<file path="config.mk">
export PLATFORM = asap7
export DESIGN_NAME = axi4_stream_slave_rx
export DESIGN_NICKNAME = d
export VERILOG_FILES = /design/src/rtl/axi4_stream_slave_rx.sv
export SDC_FILE = /design/constraint.sdc
export NUM_CORES = 1
export LEC_CHECK = 0
export ABC_CLOCK_PERIOD_IN_PS = 1450
export BUFFER_PORTS_ARGS = -buffer_cell BUFx2_ASAP7_75t_R
export CORE_MARGIN = 1
export CORE_UTILIZATION = 45
export CORNER = TC
export DETAILED_ROUTE_END_ITERATION = 8
export PLACE_DENSITY = 0.85
export SKIP_CTS_REPAIR_TIMING = 1
export SLEW_MARGIN = 20
export SYNTH_ARGS = -nofsm -noshare
export SYNTH_HDL_FRONTEND = slang
export SYNTH_SLANG_ARGS = --single-unit
export TNS_END_PERCENT = 1
</file>
<file path="constraint.sdc">
# times in ps, capacitances in fF
create_clock -name clk -period 1450 [get_ports clk]
set_clock_uncertainty 20 [all_clocks]
set_input_delay 145 -clock clk [delete_from_list [all_inputs] [get_ports clk]]
set_output_delay 145 -clock clk [all_outputs]
set_load 1 [all_outputs]
</file>
<file path="src/rtl/axi4_stream_slave_rx.sv">
// AXI4-Stream receive stage: beats go to the data FIFO as {keep_code, tdata}, one descriptor per packet.
// Optional statistics counters are built when AXIS_RX_STATS_EN is defined.
module axi4_stream_slave_rx #(
  parameter int DATABUSWIDTH  = 16,
  parameter int TDESTWIDTH    = 2,
  parameter int FIFODATAWIDTH = 132,
  parameter int DESCWIDTH     = 16
) (
  input  logic                       clk,
  input  logic                       reset,
  input  logic                       s_axis_tvalid,
  output logic                       s_axis_tready,
  input  logic [DATABUSWIDTH*8-1:0]  s_axis_tdata,
  input  logic [DATABUSWIDTH-1:0]    s_axis_tkeep,
  input  logic                       s_axis_tlast,
  input  logic [TDESTWIDTH-1:0]      s_axis_tdest,
  output logic [FIFODATAWIDTH-1:0]   fifo1_din,
  output logic                       fifo1_wr_en,
  input  logic                       fifo1_full_flag,
  input  logic                       fifo1_prog_full_flag,
  output logic [DESCWIDTH-1:0]       desc_din,
  output logic                       desc_wr_en,
  input  logic                       desc_full_flag,
  output logic [15:0]                pkt_count,
  output logic [15:0]                err_count
);

  typedef enum logic [1:0] {IDLE, RECV, CLOSE} state_t;

  localparam logic [10:0] LEN_LIMIT = 11'd1024;

  state_t                  state;
  logic [10:0]             len_q;
  logic [TDESTWIDTH-1:0]   dest_q;
  logic                    first_q;
  logic                    err_q;
  logic                    wr_q;

  logic                    accept;
  logic                    wr_err;
  logic [3:0]              code;
  logic [2:0]              inc;
  logic                    keep_err;
  logic                    dest_err;
  logic [10:0]             len_base;
  logic [10:0]             len_sum;
  logic                    over;

  // tready has no path from tvalid: only state and the downstream flags.
  assign s_axis_tready = (state == RECV) & ~fifo1_prog_full_flag & ~desc_full_flag;
  assign accept        = s_axis_tvalid & s_axis_tready;

  // The pending write is squashed by a full data FIFO in the write cycle itself.
  assign fifo1_wr_en = wr_q & ~fifo1_full_flag;
  assign wr_err      = wr_q & fifo1_full_flag;

  // NOTE: every always_comb output gets a default first so no latch is inferred.
  always_comb begin
    code     = 4'b1111;
    inc      = 3'd4;
    keep_err = 1'b0;
    if (s_axis_tkeep == 16'h00FF) begin
      code     = 4'b0011;
      inc      = 3'd2;
      keep_err = ~s_axis_tlast;
    end else if (s_axis_tkeep != 16'hFFFF) begin
      keep_err = 1'b1;
    end
    len_base = first_q ? 11'd0 : len_q;
    len_sum  = len_base + {8'd0, inc};
    over     = (len_sum > LEN_LIMIT);
    dest_err = ~first_q & (s_axis_tdest != dest_q);
  end

  // NOTE: sequential state uses non-blocking assignments so every register samples pre-edge values.
  always_ff @(posedge clk or posedge reset) begin
    if (reset) begin
      state      <= IDLE;
      len_q      <= '0;
      dest_q     <= '0;
      first_q    <= 1'b1;
      err_q      <= 1'b0;
      wr_q       <= 1'b0;
      fifo1_din  <= '0;
      desc_wr_en <= 1'b0;
      desc_din   <= '0;
    end else begin
      wr_q       <= 1'b0;
      desc_wr_en <= 1'b0;
      if (wr_err) err_q <= 1'b1;

      case (state)
        IDLE: state <= RECV;

        RECV: begin
          if (accept) begin
            first_q <= 1'b0;
            if (first_q) dest_q <= s_axis_tdest;
            // A beat past the 1024-dword limit is taken off the bus but never written.
            if (!over) begin
              len_q     <= len_sum;
              wr_q      <= 1'b1;
              fifo1_din <= {code, s_axis_tdata};
            end
            if (keep_err | dest_err | over) err_q <= 1'b1;
            if (s_axis_tlast) state <= CLOSE;
          end
        end

        CLOSE: begin
          // The last beat's write happens this cycle, so its full-flag error is folded in here.
          desc_wr_en <= 1'b1;
          desc_din   <= {err_q | wr_err, 2'b00, dest_q[1], 1'b0, dest_q[0], len_q[9:0]};
          err_q      <= 1'b0;
          first_q    <= 1'b1;
          state      <= RECV;
        end

        default: state <= IDLE;
      endcase
    end
  end

`ifdef AXIS_RX_STATS_EN
  always_ff @(posedge clk or posedge reset) begin
    if (reset) begin
      pkt_count <= '0;
      err_count <= '0;
    end else if (desc_wr_en) begin
      pkt_count <= pkt_count + 16'd1;
      if (desc_din[DESCWIDTH-1]) err_count <= err_count + 16'd1;
    end
  end
`else
  assign pkt_count = '0;
  assign err_count = '0;
`endif

endmodule

</file>
==> metrics.txt, run 1 <==
status completed; Least-Margin Pin Slew about 250 ps; Clock Tree Root BUFx4; Min Clock Period, post-route ~670 ps; max_slew headroom a little over a fifth; Reg-to-Reg Start first_q; Pwr per Cell Area roughly 2800 nW/um^2; TNS Setup 0 ps; die span in x 18.2 um; dpl ws 772 ps; Hold Crit Class register to register; # nets final about 1,400; R2R Setup Slk around 800 ps; Cell Rows 59; die height approximately 18 um; Tcrit/Tclk final between 40% and 50%; drt pass-1 iters 4; Synth Flop Type DFFASRHQNx1; Vias/cell approximately 7; Gate Count Post-Synth between 800 and 900; Detailed Place HPWL between 1.5 and 2 mm; #FFs+latches synth 162; CTS tree done; Netlist cell types 36; first-pass GRT wire length 4.46 mm; top-level port count about 340; GRT Overall Usage a little over 10%; hold depth 1; pin count of the biggest net entering global routing 141; post-route setup slack roughly 800 ps; Worst R2R End fifo1_din[28]; FILL cells between 1,000 and 1,500; Synth Warn # 1; Worst Hold End fifo1_din[129]; Worst setup EP type register; syn avg cell area ~0.14 um^2; core box area 257 um^2; clock sinks about 160; Seq/Total Area, Yosys 52.1%; Synth async-reset ratio between 90% and 100%; port bufs 300; total die area 330 um^2; Crit Path Class register to register; clock buffer count from CTS 17; total wire length approximately 2.9 mm; vias in the first global route roughly 8,700; WP data arrival just over 700 ps; DRC Markers 0; Hold Slack between 30 and 40 ps; Max Fclk between 1000 and 1500 MHz; H-tree levels 4; starting density of the core 45.8%; Placer Congestion about 0.58; synthesis-to-layout area growth 28.5%; Clock Latency Late Sink approximately 84 ps; reg2reg path depth 10; Crit Path Max Fanout 45; Max Slew Vio Count 0; Hold Fails Final Rpt 0; Util after Layout 58.8%; Worst Setup Start Kind register; Max rail drop VDD about 1.2 mV; Power Total around 0.43 mW; CP Data Required Time about 1500 ps; hold_sp fifo1_din[129]; Syn Std Cell Area between 100 and 150 um^2; RSZ-0062 raised after global routing false; clk slew on worst S/H paths ~18 ps; DR vias around 9,400; GRT overflow 0; 1st-iter DRT viols 285; Leakage around 110 nW; Max-Cap Viols 0; CTS Buffer Depth 2; Antenna Nets Post-Route 0; Routed wire per std cell ~2.1 um; proportion of layout cells with a drive suffix above 1 between 40 and 50%; Final setup viols 0; Ant. Diodes 0
-- cell usage after synthesis, types with 7 or more instances --
master       number  area (um^2)
OR3x1            16         1.40
BUFx2            91         6.63
AND2x2            7        0.612
INVx1           165         7.22
AND3x1            8        0.700
OR4x1           134         13.7
AO21x1            8        0.700
OAI21x1           7        0.816
DFFASRHQNx1     162         61.4
NAND2x1          18         1.57
OA21x2          148         15.1
AND4x1            8        0.816
-- layer usage --
| metal | wire [um] | vias up | GRT usage, % |
|---|---|---|---|
| M7 | 0 | - | 0 |
| M6 | 0 | 0 | 0 |
| M5 | 135 | 0 | 3.14 |
| M4 | 524 | 165 | 5.98 |
| M3 | 1290 | 865 | 18.6 |
| M2 | 949 | 4945 | 24.2 |
| M1 | - | 3391 | - |
-- worst max-delay path, cell delays in order (launching register included) --
cell and delay [ps]:
DFFASRHQNx1 125, INVx1 88, OR3x1 55, OR3x2 49
OA211x2 39, OR3x2 44, INVx3 47, BUFx3 47
BUFx16f 29, BUFx16f 32, OA21x2 31
-- layout make-up --
class                      count  area [um^2]  area share [%]
clock inverter                13         2.26            1.49
sequential                   162         61.4            40.6
inverter                     166         7.33            4.85
multi-input combinational    391         40.7            26.9
clock buffer                  19         3.51            2.32
tap                          118         3.44            2.27
tie                          197         8.62            5.69
timing repair buffer         309         24.1            15.9
-- worst max path at each step --
stage	start	endpoint	slack [ps]
2_1_floorplan	reset	first_q	669
3_3_place_gp	first_q	fifo1_din[17]	783
3_5_place_dp	first_q	fifo1_din[25]	772
4_1_cts	first_q	fifo1_din[28]	773
5_1_grt	first_q	fifo1_din[28]	766
6_report	first_q	fifo1_din[28]	781
-- sequential cells by signal, summed over array words and instances, names as in the netlist --
signal,cells
err_q,1
wr_q,1
fifo1_din,130
dest_q,2
desc_din,13
first_q,1
desc_wr_en,1
len_q,11
state,2
-- stage by stage --
| step | instance area [um^2] | instances |
|---|---|---|
| 2_1_floorplan | 126 | 1018 |
| 3_3_place_gp | 144 | 1339 |
| 3_5_place_dp | 144 | 1339 |
| 4_1_cts | 150 | 1371 |
| 5_1_grt | 151 | 1375 |
| 6_report | 151 | 1375 |
-- cell usage in the layout, fill, tap and decap left out, types with 8 or more instances in the layout --
| master | count |
|---|---|
| INVx1 | 164 |
| OA21x2 | 148 |
| OR4x1 | 134 |
| OR3x1 | 16 |
| TIELOx1 | 35 |
| AND4x1 | 8 |
| BUFx2 | 302 |
| BUFx10 | 16 |
| AO21x1 | 8 |
| NAND2x1 | 18 |
| DFFASRHQNx1 | 162 |
| AND3x1 | 8 |
| TIEHIx1 | 162 |
-- cell families (layout without fill, tap and decap cells) --
group,after synthesis,in the layout,synth area share (%)
flops,162,162,52.1
buf+inv,268,507,13.2
simple gates,202,202,16.9
compound gates,186,186,17.2
xor+xnor,3,3,0.408
other cells,2,197,0.0743
-- report_power, final --
| group | total (mW) | internal, mW | leakage, nW | switching, mW |
|---|---|---|---|---|
| clock | 0.114 | 0.0556 | 7.02 | 0.0584 |
| combinational | 0.145 | 0.0774 | 76.9 | 0.0678 |
| sequential | 0.171 | 0.159 | 26.0 | 0.0126 |
| total | 0.431 | 0.292 | 110 | 0.139 |
(Power assumes the default switching activity.)
==> run 2: changes to the inputs <==
Settings changed: ABC_CLOCK_PERIOD_IN_PS 1450 to 660.
Clock period 1450 ps to 660 ps, I/O delays scaled along.
==> run 2 against run 1 <==
Effect of this change: the run now ends with slew limit unresolved; worst setup slack worse by 680 ps; clock power rose by 130%; worst hold slack got worse by 34 ps; cell count up 1.7%; design area rose by 0.62%; via count increased by 2.4%; largest cell class unchanged.
==> metrics.txt, run 2 (synthesis gave the netlist of run 1 again) <==
status finished, violations left; failing checks slew limit; pin count of the biggest net entering global routing 140; Critical Path, Cell by Cell BUFx3 > INVx1 > BUFx3 > OR3x1 > INVx1 > AO31x2 > AOI211x1 > BUFx6f > OR4x1 > OA21x2; die span in x about 18 um; die height between 15 and 20 um; Psw ~0.30 mW; H-tree levels 4; total wire length between 2 and 3 mm; Leakage 109 nW; Largest Register fifo1_din; Hold Crit Class primary input to register; Tcrit/Tclk final between 80% and 90%; placed insts between 1,000 and 1,500; Min Clock Period, post-route 563 ps; Internal Power approximately 0.65 mW; starting density of the core between 40% and 50%; commonest non-fill, non-tap cell in the layout BUFx2; # nets final about 1,400; highest-count cells in the layout ignoring fill and taps 324 x BUFx2, 164 x INVx1, 162 x DFFASRHQNx1, 162 x TIEHIx1, 148 x OA21x2; Crit Path Class register to register; 1st-iter DRT viols approximately 370; DR vias between 9,000 and 10,000; Final setup viols 0; core box area roughly 260 um^2; R2R Setup Slk between 90 and 100 ps; CP Data Required Time 715 ps; RSZ-0062 raised after global routing false; final instance area between 150 and 200 um^2; Placer Congestion about 0.57; DP Area between 100 and 150 um^2; TNS Setup 0 ps; Combinational Power Share between 30% and 40%; Hold Fails Final Rpt 0; Pwr per Cell Area approximately 6300 nW/um^2; CTS Buffer Depth 2; Least-Margin Pin Slew roughly 400 ps; slowest CP cell OR4x1; WP data arrival 618 ps; top-level port count 336; proportion of layout cells with a drive suffix above 1 a little over two fifths; Detailed Place HPWL 2.05 mm; GRT overflow 0; synthesis-to-layout area growth 29.3%; Util after Layout 59.2%; Final Non-Filler Cells ~1,400; Max-Cap Viols 0; Reg-to-Reg Start first_q; FILL cells between 1,000 and 1,500; drt pass-1 iters 4; Max Slew Vio Count 61; CTS tree done; dpl ws between 150 and 200 ps; post-route setup slack between 90 and 100 ps; port bufs 300; max reg flops 130; biggest regs fifo1_din (130), desc_din (13), len_q (11); Hold Slack 2.57 ps; crit-path max cell delay about 86 ps; Vias/cell 6.85; Clock Latency Late Sink 85 ps; hold depth 3; Power Total roughly 0.96 mW; clock buffer count from CTS 17; clk slew on worst S/H paths 21 ps; switch share between 30% and 40%; first-pass GRT wire length roughly 4.4 mm; Clock Tree Root BUFx4; Max rail drop VDD 2.48 mV; Routed wire per std cell 2.09 um; Antenna Nets Post-Route 0; total die area around 330 um^2; DRC Markers 0; Worst R2R End fifo1_din[32]; Max Fclk roughly 1800 MHz; share of power burned in registers between 30% and 40%; Crit Path Max Fanout 134; Worst Hold End fifo1_din[7]; Clock Power Share a little over a quarter; reg2reg path depth 10; hold_sp s_axis_tdata[7]; max_slew headroom -22.0%; vias in the first global route approximately 8,500; GRT Overall Usage about a tenth; Ant. Diodes 0; Worst setup EP type register; clock sinks about 160; Worst Setup Start Kind register; Cell Rows 59
[run 2: cell type report]
| cell class | instances | area (um^2) | share of cell area [%] |
|---|---|---|---|
| clock buffers | 19 | 3.75 | 2.46 |
| clock inverters | 13 | 2.26 | 1.48 |
| inverters | 166 | 7.33 | 4.82 |
| multi-input cells | 391 | 40.7 | 26.7 |
| flip-flops and latches | 162 | 61.4 | 40.3 |
| well taps | 118 | 3.44 | 2.26 |
| tie cells | 197 | 8.62 | 5.66 |
| repair buffers | 333 | 24.8 | 16.3 |
[run 2: how the worst max path moves through the flow]
stage,startpoint,to,slack (ps)
global route,first_q,fifo1_din[130],139
floorplan,len_q[6],fifo1_din[100],241
global placement,first_q,fifo1_din[34],173
detailed placement,first_q,fifo1_din[39],166
CTS,first_q,fifo1_din[130],160
finish,first_q,fifo1_din[32],97
[run 2: per-layer routing]
metal  global-route usage (%)  routed length, um  vias to the layer above
M5                       3.36                151                        0
M2                       24.1                947                     5067
M3                       18.3               1280                      909
M1                          -                  -                     3439
M4                       6.04                553                      174
M6                          0                  0                        0
M7                          0                  0                        -
[run 2: worst max-delay path: cells and delay by family, from the launching register on]
family | cells | cell delay, ps
and+or+nand+nor | 2 | 125
AOI/OAI and AO/OA | 3 | 78
buffers and inverters | 5 | 153
DFF | 1 | 55
[run 2: power groups by stage]
stage | registers (mW) | logic (mW) | clock network [mW]
2_1_floorplan | 0.379 | 0.198 | 0
3_3_place_gp | 0.380 | 0.315 | 0
3_5_place_dp | 0.382 | 0.318 | 0
4_1_cts | 0.376 | 0.319 | 0.261
5_1_grt | 0.379 | 0.337 | 0.269
6_report | 0.376 | 0.321 | 0.259
==> run 3: changes to the inputs <==
Settings changed: PLACE_DENSITY 0.85 to 0.79.
==> run 3 against run 2 <==
Effect of this change: via count shrank 1.4%; worst hold slack worse by 7.6 ps; die area is the same; cell count down 0.86%; the run ends with hold timing unresolved; design area down 0.75%; first-iteration DRC count shrank 35%; sequential share of layout area up 0.30 points; worst setup slack improved by 61 ps; largest power group unchanged; register-to-register slack better by 61 ps.
==> metrics.txt, run 3 (synthesis gave the netlist of run 1 again) <==
status finished, violations left; failing checks hold timing; post-route setup slack between 150 and 200 ps; Final setup viols 0; WP data arrival approximately 540 ps; GRT Max-Usage Layer M2; CTS Buffer Depth 2; Ant. Diodes 0; Antenna Nets Post-Route 0; Power Total between 0.9 and 1 mW; commonest non-fill, non-tap cell in the layout BUFx2; RSZ-0062 raised after global routing false; Pwr per Cell Area ~6300 nW/um^2; Tcrit/Tclk final between 70% and 80%; clock sinks between 150 and 200; Hold Crit Class primary input to asynchronous set/reset pin; Max Fclk 2000 MHz; clock buffer count from CTS 17; CTS tree done; M4 Usage GRT ~6%; highest-count cells in the layout ignoring fill and taps 312 x BUFx2, 164 x INVx1, 162 x DFFASRHQNx1, 162 x TIEHIx1, 148 x OA21x2; Clock Tree Root BUFx4; dpl ws ~170 ps; GRT overflow 0; die height 18.2 um; total die area about 330 um^2; CP top delay family simple AND/OR/NAND/NOR gates; Hold Fails Final Rpt 6; total wire length approximately 2.9 mm; Max-Cap Viols 0; max_slew headroom 16.6%; Worst Setup Start Kind register; Critical Path, Cell by Cell OR4x1 > OR3x1 > INVx1 > AO31x2 > AOI211x1 > OR3x2 > INVx3 > BUFx3 > OA21x2; clk slew on worst S/H paths 18 ps; routing usage on M3 18.4%; Max rail drop VDD 2.70 mV; GRT Overall Usage between 10% and 20%; Routed M4 length 537 um; Placer Congestion about 0.59; DR vias ~9,500; 1st-iter DRT viols around 240; drt pass-1 iters 4; Clock Latency Late Sink approximately 84 ps; vias in the first global route between 8,000 and 9,000; H-tree levels 4; DP Area 145 um^2; # nets final 1,409; Min Clock Period, post-route 501 ps; Hold Slack -5.07 ps; Cell Rows slightly below 60; M2 track demand over resource 23.5%; Worst setup EP type register; WL M3 ~1.3 mm; Crit path buffers/inverters 3; Largest Register fifo1_din; Crit Path Max Fanout 47; port bufs 300; Crit Path Class register to register; pin count of the biggest net entering global routing 140; starting density of the core 45.8%; slowest CP cell DFFASRHQNx1; max reg flops 130; Vias/cell ~6.8; biggest regs fifo1_din (130), desc_din (13), len_q (11); top-level port count 336; Final Non-Filler Cells roughly 1,400; DRC Markers 0; wl on M2 958 um; Max Slew Vio Count 0; placed insts 1,345; synthesis-to-layout area growth 28.3%; Routed wire per std cell around 2.1 um; core box area ~260 um^2; final instance area around 150 um^2; die span in x 18.2 um; crit-path max cell delay 79 ps; first-pass GRT wire length ~4.4 mm; proportion of layout cells with a drive suffix above 1 between 40% and 50%; Leakage between 100 and 150 nW; TNS Setup 0 ps; Detailed Place HPWL 2.04 mm; CP Data Required Time a little over 700 ps; Least-Margin Pin Slew about 270 ps
[run 3: worst paths after layout]
check | cells past startpoint | endpoint | slack, ps | from
max | 9 | fifo1_din[75] | 159 | len_q[4]
min | 3 | fifo1_din[116] | -5 | reset
max reg2reg | 9 | fifo1_din[75] | 159 | len_q[4]
min reg2reg | 1 | fifo1_din[129] | 37 | fifo1_din[129]
max in group asynchronous | 4 | fifo1_din[44] | 471 | reset
min in group clk | 3 | fifo1_din[107] | 5 | s_axis_tdata[107]
[run 3: worst min-delay path: stages]
cell,delay [ps]
BUFx2,15
BUFx2,20
INVx4,40
[run 3: layout make-up]
| class | count | area, um^2 |
|---|---|---|
| Sequential cell | 162 | 61.4 |
| Fill cell | 1334 | 106 |
| Tie cell | 197 | 8.62 |
| Clock inverter | 13 | 2.32 |
| Multi-Input combinational cell | 391 | 40.7 |
| Timing Repair Buffer | 321 | 23.8 |
| Inverter | 166 | 7.33 |
| Tap cell | 118 | 3.44 |
| Clock buffer | 19 | 3.51 |
[run 3: power breakdown]
group	total [mW]	internal (mW)	leakage, nW	switching [mW]
sequential	0.376	0.349	26.0	0.0274
clock	0.250	0.122	7.04	0.128
combinational	0.319	0.170	74.3	0.148
[run 3: per-stage QoR]
step | hold slack [ps] | util (%)
2_1_floorplan | 33.8 | -
3_3_place_gp | 37.4 | 56.2
3_5_place_dp | 36.7 | 56.2
4_1_cts | -18.3 | 58.5
5_1_grt | 0.138 | 58.8
6_report | -5.07 | 58.8
[run 3: per-layer routing]
layer | up-vias | share of wire, %
M3 | 849 | 44
M4 | 174 | 18
M7 | - | 0
M6 | 0 | 0
M2 | 5016 | 33
M1 | 3415 | -
M5 | 2 | 5.0
